<file path="config.mk">
export PLATFORM = asap7
export DESIGN_NAME = fifo_wr_arbiter
export DESIGN_NICKNAME = d
export VERILOG_FILES = /design/src/rtl/fifo_arb_pkg.sv /design/src/rtl/fifo_wr_arbiter_rr_pick.sv /design/src/rtl/fifo_wr_arbiter.sv
export SDC_FILE = /design/constraint.sdc
export NUM_CORES = 1
export LEC_CHECK = 0
export BUFFER_PORTS_ARGS = -buffer_cell BUFx3_ASAP7_75t_R
export CAP_MARGIN = 20
export CORE_UTILIZATION = 53
export CORNER = WC
export CTS_BUF_LIST = BUFx4_ASAP7_75t_R
export CTS_CLUSTER_SIZE = 40
export DETAILED_ROUTE_END_ITERATION = 12
export GPL_ROUTABILITY_DRIVEN = 0
export GPL_TIMING_DRIVEN = 0
export PLACE_DENSITY = 0.89
export REMOVE_ABC_BUFFERS = 1
export SYNTH_ARGS = -nofsm -noshare
export SYNTH_HDL_FRONTEND = slang
export SYNTH_SLANG_ARGS = --single-unit
</file>
<file path="constraint.sdc">
# times in ps, capacitances in fF
create_clock -name clkIn -period 2080 [get_ports clkIn]
set_clock_uncertainty 15 [all_clocks]
set_input_delay 416 -clock clkIn [delete_from_list [all_inputs] [get_ports clkIn]]
set_output_delay 416 -clock clkIn [all_outputs]
set_load 2 [all_outputs]
</file>
<file path="src/rtl/fifo_arb_pkg.sv">
// fifo_arb_pkg -- shared types and constants for the fifo write arbiter.
//   arbState_t   : arbiter state (ARB = free arbitration, LOCK = burst owned)
//   DEF_*        : default parameter values for fifo_wr_arbiter
//   COUNT_WIDTH  : width of the issued-beat counter (countOut)
package fifo_arb_pkg;

  typedef enum logic {
    ARB  = 1'b0,
    LOCK = 1'b1
  } arbState_t;

  localparam int DEF_NUM_REQ    = 4;
  localparam int DEF_DATA_WIDTH = 32;
  localparam int DEF_BURST_LEN  = 8;
  localparam int COUNT_WIDTH    = 16;

endpackage

</file>
<file path="src/rtl/fifo_wr_arbiter_rr_pick.sv">
// rr_pick -- combinational round-robin picker.
// Ports:
//   reqVec   [NUM_REQ-1:0] in  : eligible requests
//   ptr      [PTR_W-1:0]   in  : index of the last winner
//   grantVec [NUM_REQ-1:0] out : one-hot winner (zero when no request)
//   winIdx   [PTR_W-1:0]   out : binary index of the winner (0 when none)
// The scan starts at ptr+1 and wraps, so the last winner has lowest priority.
module rr_pick
  import fifo_arb_pkg::*;
#(
  parameter int NUM_REQ = DEF_NUM_REQ,
  parameter int PTR_W   = $clog2(DEF_NUM_REQ)
) (
  input  logic [NUM_REQ-1:0] reqVec,
  input  logic [PTR_W-1:0]   ptr,
  output logic [NUM_REQ-1:0] grantVec,
  output logic [PTR_W-1:0]   winIdx
);

  logic             found;
  logic [PTR_W:0]   sum;
  logic [PTR_W-1:0] idx;

  always_comb begin
    grantVec = '0;
    winIdx   = '0;
    found    = 1'b0;
    sum      = '0;
    idx      = '0;
    for (int k = 1; k <= NUM_REQ; k++) begin
      // ptr < NUM_REQ and k <= NUM_REQ, so one subtraction gives the modulo.
      sum = {1'b0, ptr} + (PTR_W+1)'(k);
      if (sum >= (PTR_W+1)'(NUM_REQ)) begin
        sum = sum - (PTR_W+1)'(NUM_REQ);
      end
      idx = sum[PTR_W-1:0];
      if (!found && reqVec[idx]) begin
        found         = 1'b1;
        grantVec[idx] = 1'b1;
        winIdx        = idx;
      end
    end
  end

endmodule

</file>
<file path="src/rtl/fifo_wr_arbiter.sv">
// fifo_wr_arbiter -- round-robin arbiter feeding a single fifo write port.
// Ports:
//   clkIn        in  : clock, rising edge
//   rstIn        in  : asynchronous active-high reset
//   reqDataIn    in  : requester i data at [i*DATA_WIDTH +: DATA_WIDTH]
//   reqValidIn   in  : per-requester valid
//   reqReadyOut  out : per-requester accept (at most one high, combinational)
//   wrDataOut    out : registered write word, holds last value
//   wrValidOut   out : single-cycle write strobe, one cycle after an accept
//   wrReadyIn    in  : fifo has space (fifo must provide >= 2 entries of skid)
//   grantOut     out : registered one-hot owner of the current write beat
//   countOut     out : total beats issued, wraps at 16 bits
// Build option: define ARB_BURST_LOCK_EN to lock arbitration onto a winner
// for up to BURST_LEN beats. Without it arbitration is per-beat round-robin.
module fifo_wr_arbiter
  import fifo_arb_pkg::*;
#(
  parameter int NUM_REQ    = DEF_NUM_REQ,
  parameter int DATA_WIDTH = DEF_DATA_WIDTH,
  parameter int BURST_LEN  = DEF_BURST_LEN
) (
  input  logic                          clkIn,
  input  logic                          rstIn,
  input  logic [NUM_REQ*DATA_WIDTH-1:0] reqDataIn,
  input  logic [NUM_REQ-1:0]            reqValidIn,
  output logic [NUM_REQ-1:0]            reqReadyOut,
  output logic [DATA_WIDTH-1:0]         wrDataOut,
  output logic                          wrValidOut,
  input  logic                          wrReadyIn,
  output logic [NUM_REQ-1:0]            grantOut,
  output logic [COUNT_WIDTH-1:0]        countOut
);

  localparam int PW = $clog2(NUM_REQ);

  logic [PW-1:0]          ptrReg;
  logic [NUM_REQ-1:0]     eligible;
  logic [NUM_REQ-1:0]     pickReq;
  logic [NUM_REQ-1:0]     pickGrant;
  logic [PW-1:0]          winIdx;
  logic                   xfer;
  logic [DATA_WIDTH-1:0]  selData;
  logic [DATA_WIDTH-1:0]  wrDataReg;
  logic                   wrValidReg;
  logic [NUM_REQ-1:0]     grantReg;
  logic [COUNT_WIDTH-1:0] countReg;

`ifdef ARB_BURST_LOCK_EN
  arbState_t     stateReg, stateNext;
  logic [PW-1:0] ownerReg, ownerNext;
  logic [7:0]    beatReg, beatNext;

  always_ff @(posedge clkIn or posedge rstIn) begin
    if (rstIn) begin
      stateReg <= ARB;
      ownerReg <= '0;
      beatReg  <= '0;
    end else begin
      stateReg <= stateNext;
      ownerReg <= ownerNext;
      beatReg  <= beatNext;
    end
  end

  // Eligibility kept apart from next-state so the picker sees no feedback.
  always_comb begin
    eligible = reqValidIn;
    if (stateReg == LOCK) begin
      eligible = reqValidIn & (NUM_REQ'(1) << ownerReg);
    end
  end

  always_comb begin
    stateNext = stateReg;
    ownerNext = ownerReg;
    beatNext  = beatReg;
    case (stateReg)
      ARB: begin
        if (xfer) begin
          ownerNext = winIdx;
          if (BURST_LEN > 1) begin
            stateNext = LOCK;
            beatNext  = 8'd1;
          end
        end
      end
      LOCK: begin
        // Owner going idle frees the bus even if the fifo is stalled.
        if (!reqValidIn[ownerReg]) begin
          stateNext = ARB;
          beatNext  = '0;
        end else if (xfer) begin
          beatNext = beatReg + 8'd1;
          if (beatNext == 8'(BURST_LEN)) begin
            stateNext = ARB;
            beatNext  = '0;
          end
        end
      end
      default: begin
        stateNext = ARB;
        beatNext  = '0;
      end
    endcase
  end
`else
  assign eligible = reqValidIn;
  wire unusedBurstLen = (BURST_LEN > 0);
`endif

  // Nothing is accepted while the fifo is full or reset is asserted.
  assign pickReq = eligible & {NUM_REQ{wrReadyIn & ~rstIn}};

  rr_pick #(
    .NUM_REQ (NUM_REQ),
    .PTR_W   (PW)
  ) uPick (
    .reqVec   (pickReq),
    .ptr      (ptrReg),
    .grantVec (pickGrant),
    .winIdx   (winIdx)
  );

  assign reqReadyOut = pickGrant;
  assign xfer        = |pickGrant;

  // One-hot AND-OR data mux driven by the grant.
  always_comb begin
    selData = '0;
    for (int i = 0; i < NUM_REQ; i++) begin
      if (pickGrant[i]) begin
        selData = selData | reqDataIn[i*DATA_WIDTH +: DATA_WIDTH];
      end
    end
  end

  always_ff @(posedge clkIn or posedge rstIn) begin
    if (rstIn) begin
      ptrReg     <= PW'(NUM_REQ - 1);
      wrDataReg  <= '0;
      wrValidReg <= 1'b0;
      grantReg   <= '0;
      countReg   <= '0;
    end else begin
      wrValidReg <= xfer;
      if (xfer) begin
        ptrReg    <= winIdx;
        wrDataReg <= selData;
        grantReg  <= pickGrant;
        countReg  <= countReg + COUNT_WIDTH'(1);
      end else begin
        grantReg <= '0;
      end
    end
  end

  assign wrDataOut  = wrDataReg;
  assign wrValidOut = wrValidReg;
  assign grantOut   = grantReg;
  assign countOut   = countReg;

endmodule

</file>
==> results of run 1 <==
[final timing paths]
path,endpoint,slack [ps],from
min in group asynchronous,countOut[8],317,rstIn
hold reg to reg,wrDataOut[6],90,wrDataOut[6]
setup / recovery,reqReadyOut[0],724,rstIn
setup reg to reg,wrDataOut[21],1183,ptrReg[1]
max in group asynchronous,ptrReg[0],1624,rstIn
hold / removal,wrDataOut[6],90,wrDataOut[6]
[sequential cells by signal, summed over array words and instances (netlist names)]
name	flops
ptrReg	2
countOut	16
grantOut	4
wrDataOut	32
wrValidOut	1
[kinds of logic (layout without fill, tap and decap cells)]
| group | count (synthesis) | in the layout | synth area share |
|---|---|---|---|
| buffers and inverters | 89 | 272 | 0.0982 |
| other | 1 | 55 | 0.000872 |
| AOI/OAI and AO/OA | 124 | 124 | 0.334 |
| DFF | 55 | 55 | 0.416 |
| and+or+nand+nor | 56 | 56 | 0.108 |
| xor gates and xnor gates | 13 | 13 | 0.0427 |
[per-stage QoR]
step / cell area, um2 / power, W / setup slack, ps / util
2_1_floorplan: 50.5 / 0.000130 / 705 / -
6_report: 71.9 / 0.000179 / 724 / 0.787
4_1_cts: 71.9 / 0.000179 / 730 / 0.787
5_1_grt: 71.9 / 0.000186 / 701 / 0.787
3_5_place_dp: 71.1 / 0.000167 / 730 / 0.779
3_3_place_gp: 69.2 / 0.000162 / 504 / 0.758
[synth_stat cells, types with 2 or more instances]
cell,count,area (um2)
INVx1,62,2.71
AOI21x1,3,0.350
OR4x1,7,0.714
AND3x1,7,0.612
OAI21x1,5,0.583
AO222x2,32,5.60
AND2x2,11,0.962
AO21x1,36,3.15
NAND2x1,7,0.612
OA31x2,2,0.437
AOI221x1,2,0.408
AND5x1,2,0.233
DFFASRHQNx1,55,20.8
NOR2x1,3,0.262
XNOR2x1,4,0.700
OR3x1,9,0.787
XNOR2x2,9,1.44
BUFx2,18,1.31
OA22x2,33,4.81
BUFx3,4,0.350
AO22x1,4,0.525
BUFx6f,2,0.292
OR5x1,4,0.467
OA21x2,4,0.408
AND4x1,4,0.408
[cell type report]
type | count | area share
Clock inverter | 3 | 0.00405
Multi-Input combinational cell | 193 | 0.339
Tie cell | 55 | 0.0334
Sequential cell | 55 | 0.290
Inverter | 64 | 0.0407
Tap cell | 70 | 0.0284
Clock buffer | 5 | 0.00710
Timing Repair Buffer | 200 | 0.258
[routing by layer]
layer	vias to the layer above	wire length, um	track usage
M7	-	0	0
M6	0	0	0
M5	0	125	0.0536
M4	139	204	0.0459
M3	414	653	0.245
M2	2330	411	0.256
M1	1660	-	-
[worst reg2reg max path, stage by stage, from the launching register on]
cell and delay, ps:
DFFASRHQNx1 168, INVx1 90, AO21x1 54, AOI221x1 64
OA31x2 64, OA22x2 39, AND5x2 178, INVx2 100
BUFx12 77, OA22x2 49
[power by group through the flow]
| stage | clock (W) | sequential [W] | combinational [W] |
|---|---|---|---|
| CTS | 0.0000126 | 0.0000495 | 0.000117 |
| floorplan | 0 | 0.0000493 | 0.0000807 |
| detailed placement | 0 | 0.0000503 | 0.000117 |
| finish | 0.0000126 | 0.0000495 | 0.000117 |
| global route | 0.0000133 | 0.0000504 | 0.000122 |
| global placement | 0 | 0.0000501 | 0.000112 |
==> key figures, run 1 <==
Critical path
  – Worst endpoint required time: 1649 ps
  – CP cell instances: BUFx3 -> INVx3 -> BUFx12 -> AND5x1 -> AOI221x1 -> AOI221x1 -> OR3x1 -> NAND2x1 -> BUFx6f -> BUFx6f -> BUFx3
  – Slowest cell on crit path: AOI221x1
  – CP peak stage delay: 66 ps
  – Top delay family on crit path: buffers and inverters
  – Stages on worst setup path: 11
  – CP Class: in -> out
  – CP Capture Type: primary output
  – Crit path buf inv count: 6
  – Worst reg2reg path depth: 9
  – CP Launch Type: input pin
  – CP max FO: 20
  – Worst EP arrival: 925 ps

STA
  – Period utilization: 0.652
  – Slew HR: 0.102
  – Fmax: 738 MHz
  – Worst Max-Slew Pin Slew: 287 ps
  – Final hold slack: 90.4 ps
  – Max Transition Viols Final: 0
  – Setup violators final: 0
  – Fin Setup TNS: 0 ps
  – Final min period: 1356 ps
  – Fin. Hold Viols: 0
  – RSZ-0062 raised after global routing: false

Worst hold path
  – Hold-critical path depth: 2
  – Hold Crit Class: reg -> reg

Power and ir drop
  – Seq pwr share: 0.276
  – Net Sw Frac: 0.378
  – Worst vdd ir: 0.974 mV
  – Pwr per Cell Area: 2490 nW/um2
  – Clock share of power: 0.071
  – Part of the power in combinational logic: 0.653
  – Sw Pwr: 0.0000678 W
  – P_leak: 773 nW
  – Internal Power: 0.000111 W

Cells and area
  – Leading cell type in the layout, fill and taps excluded: BUFx3
  – Ant. Diodes: 0
  – Layout Cells excl Fill: 645
  – Reg area: 20.8 um2
  – Commonest cells after routing, fill and taps aside: BUFx3 (191), INVx1 (58), DFFASRHQNx1 (55), TIEHIx1 (55), AO21x1 (36)
  – Area of the multi-input gates: 24.3 um2
  – Area delta synth->final: 43.4%
  – Final nets: 709
  – Fillers: 454
  – Share of layout cells above drive strength 1: 0.536

Die
  – Vert. Die Dim: 11.7 um
  – Die Footprint: 138 um2
  – CORE AREA: 91.3 um2
  – Die width: 11.7 um
  – Rows: 35
  – Initial core utilization: 0.549
  – IO Count: 192

Place
  – DPL Wire Length: 1130 um
  – Number of port buffers: 191
  – Inst Count DP: 637

Synth
  – Synthesized area per cell: 0.148 um2
  – Async S/R FF share, synth: 1.00
  – Seq/Total Area, Yosys: 0.416
  – Synth warn: 1
  – Post-synth top flop: DFFASRHQNx1
  – Cell Area, Synth: 50.2 um2
  – Cells after Synth: 338
  – Post-synth cell types: 34
  – #FFs+latches synth: 55

Route
  – Via count: 4543
  – Drt first pass iters: 4
  – Post-route DRC: 0
  – Drt via density: 7.04
  – Total wire length: 1400 um
  – Avg WL per Cell: 2.16 um
  – Routed Antenna Nets: 0
  – Drt first-iter violations: 164

Global route
  – Vias in the first global route: 4383
  – GRT overflow: 0
  – Largest net degree at the start of global routing: 50
  – Global-route wire length before repair: 2170 um
  – All-Layer GR Usage: 0.122

CTS
  – Num CTS Buffers: 5
  – Post-CTS setup buffer count: 0
  – Post-CTS Hold Buffers: 0
  – Root buffer cell: BUFx4
  – Clock Sinks: 55
  – Clock buffer depth: 2
  – Reg clk slew, reported paths: 48 ps
  – Resized cells post-CTS: 0
  – H-tree lvl count: 2
  – Clk Latency, worst-skew pair: 86 ps
  – CTS tree: done

Status
  – Status: finished clean

Run
  – Max-cap viol count: 0
Note: power is estimated with default switching activity, not from simulation.
==> inputs of run 2 (changes only) <==
--- a/config.mk
+++ b/config.mk
@@ -5,16 +5,17 @@
 export SDC_FILE = /design/constraint.sdc
 export NUM_CORES = 1
 export LEC_CHECK = 0
+export ABC_AREA = 1
 export BUFFER_PORTS_ARGS = -buffer_cell BUFx3_ASAP7_75t_R
 export CAP_MARGIN = 20
-export CORE_UTILIZATION = 53
+export CORE_UTILIZATION = 49
 export CORNER = WC
 export CTS_BUF_LIST = BUFx4_ASAP7_75t_R
 export CTS_CLUSTER_SIZE = 40
 export DETAILED_ROUTE_END_ITERATION = 12
 export GPL_ROUTABILITY_DRIVEN = 0
 export GPL_TIMING_DRIVEN = 0
-export PLACE_DENSITY = 0.89
+export PLACE_DENSITY = 0.8
 export REMOVE_ABC_BUFFERS = 1
 export SYNTH_ARGS = -nofsm -noshare
 export SYNTH_HDL_FRONTEND = slang
==> constraint.sdc (replaced) <==
# times in ps, capacitances in fF
create_clock -name clkIn -period 1240 [get_ports clkIn]
set_clock_uncertainty 15 [all_clocks]
set_input_delay 248 -clock clkIn [delete_from_list [all_inputs] [get_ports clkIn]]
set_output_delay 248 -clock clkIn [all_outputs]
set_load 2 [all_outputs]
==> run 2 against run 1 <==
  * Global-route usage shrank 1.7 points
  * Core utilization fell by 14 points
  * Die area up 57%
  * Via count is 36% higher
  * Critical endpoint is now reqReadyOut[2]
  * Count of clock-buffer cells in the layout unchanged
==> key figures, run 2 <==
Synth
  – Compound-Gate Fraction of Synth Area: 0.300 (-0.0342)
  – Synth warn: 1 (unchanged)
  – Seq/Total Area, Yosys: 0.264 (-0.151)
  – Largest area contributor in the netlist: OAI21x1
  – Post-synthesis adder-cell area fraction: 0 (unchanged)
  – Synthesized area per cell: 0.124 um2 (-16%)
  – Simple-gate share of the synthesized area: 0.282 (+0.174)
  – Most common cell in the synthesized netlist: OAI21x1
  – Post-synth cell types: 25 (-26%)
  – Async S/R FF share, synth: 1.00 (unchanged)
  – Cells after Synth: 636 (+88%)
  – Xor and xnor area share after synthesis: 0.0264 (-0.0163)
  – Share of the synthesized area in the top cell type: 0.264 (-0.151)
  – Post-synth top flop: DFFASRHQNx1
  – Top cells by area, synth: OAI21x1 (26%), DFFASRHQNx1 (26%), NAND3x1 (9.5%), INVx1 (7.3%), NAND2x1 (5.9%)
  – Synth cell count leaders: OAI21x1 (179), INVx1 (131), DFFASRHQNx1 (55)
  – #FFs+latches synth: 55 (unchanged)
  – Cell Area, Synth: 78.9 um2 (+57%)
  – Main combinational cell family by area after synthesis: compound AO/OA/AOI/OAI gates

Die
  – Die Footprint: 216 um2 (+57%)
  – Rows: 46 (+31%)
  – Vert. Die Dim: 14.7 um (+25%)
  – IO Count: 192 (unchanged)
  – CORE AREA: 157 um2 (+72%)
  – Initial core utilization: 0.503 (-0.0463)
  – Die width: 14.7 um (+25%)

Critical path
  – CP peak stage delay: 204 ps (+139 ps)
  – Worst reg2reg path depth: 11 (+2)
  – CP Launch Point: ptrReg[0]
  – CP max FO: 13 (-35%)
  – Worst endpoint required time: 977 ps (-672 ps)
  – CP Capture Type: primary output
  – R2R Setup Slk: 296 ps (-887 ps)
  – Worst EP arrival: 737 ps (-188 ps)
  – CP cell instances: INVx3 -> NOR2x1 -> OAI21x1 -> NAND2x1 -> AOI21x1 -> NOR3x2 -> NAND3x1 -> NAND2x2 -> BUFx3
  – Worst R2R End: countOut[10]
  – CP Launch Type: flop
  – Slowest cell on crit path: DFFASRHQNx1
  – R2R Path Start: ptrReg[0]
  – Worst Setup EP: reqReadyOut[2]
  – CP Class: reg -> out

Cells and area
  – Layout Cells excl Fill: 969 (+50%)
  – Max reg flops: 32 (unchanged)
  – Area delta synth->final: 29.7%
  – Final nets: 1011 (+43%)
  – Area of the multi-input gates: 48.0 um2 (+97%)
  – Share of layout cells above drive strength 1: 0.303 (-0.232)
  – Commonest cells after routing, fill and taps aside: BUFx3 (191), OAI21x1 (179), INVx1 (131), DFFASRHQNx1 (55), TIEHIx1 (55)
  – Design area: 102 um2 (+42%)
  – Fillers: 869 (+91%)
  – Reg area: 20.8 um2 (unchanged)
  – Leading cell type in the layout, fill and taps excluded: BUFx3
  – Ant. Diodes: 0 (unchanged)

Status
  – Status: finished clean

STA
  – RSZ-0062 raised after global routing: false
  – Final worst slack: 240 ps (-484 ps)
  – Fmax: 1000 MHz
  – Final min period: 1000 ps
  – Setup violators final: 0 (unchanged)
  – Fin. Hold Viols: 0 (unchanged)
  – Period utilization: 0.806
  – Slew HR: 0.0573 (-0.0452)
  – Max Transition Viols Final: 0 (unchanged)
  – Final hold slack: 64.9 ps (-25.5 ps)
  – Worst Max-Slew Pin Slew: 302 ps (+14.5 ps)

Place
  – Inst Count DP: 961 (+51%)
  – Place WS: 299 ps (-431 ps)
  – Number of port buffers: 191 (unchanged)
  – DPL Wire Length: 1490 um (+32%)
  – Post-Place Cell Area: 101 um2 (+43%)

Route
  – Avg WL per Cell: 1.86 um (-14%)
  – Drt via density: 6.39 (-9.3%)
  – Drt first pass iters: 3 (-1)
  – Routed length on M3: 849 um (+30%)
  – Routed Antenna Nets: 0 (unchanged)
  – Post-route DRC: 0 (unchanged)
  – Total wire length: 1800 um (+29%)
  – Via count: 6189 (+36%)
  – WL M4: 206 um (+0.98%)
  – WL M2: 619 um (+51%)
  – Drt first-iter violations: 69 (-58%)

Power and ir drop
  – Worst vdd ir: 1.99 mV (+100%)
  – Pwr per Cell Area: 5270 nW/um2 (+110%)
  – P_leak: 1140 nW (+48%)
  – Pwr Total: 0.000539 W (+200%)

CTS
  – Clock Sinks: 55 (unchanged)
  – Post-CTS Hold Buffers: 0 (unchanged)
  – Root buffer cell: BUFx4
  – CTS tree: done
  – Num CTS Buffers: 5 (unchanged)
  – Post-CTS setup buffer count: 0 (unchanged)
  – Clk Latency, worst-skew pair: 92 ps (+6 ps)
  – Clock buffer depth: 2 (unchanged)
  – Reg clk slew, reported paths: 52 ps (+4 ps)
  – Resized cells post-CTS: 0 (unchanged)
  – H-tree lvl count: 2 (unchanged)

Global route
  – All-Layer GR Usage: 0.105 (-0.0167)
  – Largest net degree at the start of global routing: 34 (-32%)
  – GRT overflow: 0 (unchanged)
  – M4 usage: 0.0357 (-0.0101)
  – Vias in the first global route: 6024 (+37%)
  – Global-route wire length before repair: 2920 um (+35%)
  – M3 Use GR: 0.204 (-0.0407)
  – Gr busiest metal: M2
  – M2 usage: 0.235 (-0.0202)

Run
  – Max-cap viol count: 0 (unchanged)

Worst hold path
  – Hold Crit Class: reg -> reg
[run 2: changes by cell type in the layout (fill, tap and decap cells not counted), sizes merged, moves of 32 or more]
cell   before  now
INV        67  137
NOR2        3   59
AO21       36    4
NAND3       0   47
AO222      32    0
OA22       33    0
OAI21       5  179
NAND2       7   65
[run 2: report_power, final]
part	internal [W]	total, W	switching, W	leakage [nW]
registers	0.0000706	0.0000838	0.0000131	125
logic	0.000173	0.000435	0.000261	1010
clock network	0.00000688	0.0000209	0.0000140	12.6
total	0.000250	0.000539	0.000288	1140
[run 2: logic make-up after synthesis]
group	Yosys count
AO/OA/AOI/OAI	204
XOR/XNOR	13
buffers and inverters	173
flip-flops	55
other	1
AND/OR/NAND/NOR	190
[run 2: per-stage QoR]
| stage | utilization | TNS, ps |
|---|---|---|
| floorplan | - | 0 |
| global placement | 0.616 | -1715 |
| detailed placement | 0.646 | 0 |
| CTS | 0.652 | 0 |
| global route | 0.652 | 0 |
| finish | 0.652 | 0 |
[run 2: layout make-up]
| type | count | share of cell area |
|---|---|---|
| Clock inverter | 3 | 0.00470 |
| Multi-Input combinational cell | 407 | 0.469 |
| Clock buffer | 5 | 0.00498 |
| Tie cell | 55 | 0.0235 |
| Sequential cell | 55 | 0.204 |
| Inverter | 135 | 0.0588 |
| Tap cell | 92 | 0.0262 |
| Timing Repair Buffer | 217 | 0.209 |
[run 2: worst max-delay path, delay by kind of cell, from the launching register on]
family,cells,cell delay [ps]
compound gates,2,77
buf+inv,2,136
flops,1,204
simple gates,5,224
[run 2: worst min path at each step]
stage / from / end / slack, ps / cells past startpoint
after detailed placement: countOut[7] / countOut[7] / 66 / 1
final: countOut[7] / countOut[7] / 65 / 1
after global routing: countOut[7] / countOut[7] / 67 / 1
after floorplan: countOut[13] / countOut[13] / 64 / 1
after global placement: countOut[13] / countOut[13] / 65 / 1
after CTS: countOut[7] / countOut[7] / 66 / 1
[run 2: layer usage]
metal	vias to the layer above	share of wire
M1	2427	-
M2	3242	0.34
M3	397	0.47
M4	123	0.11
M5	0	0.072
M6	0	0
M7	-	0
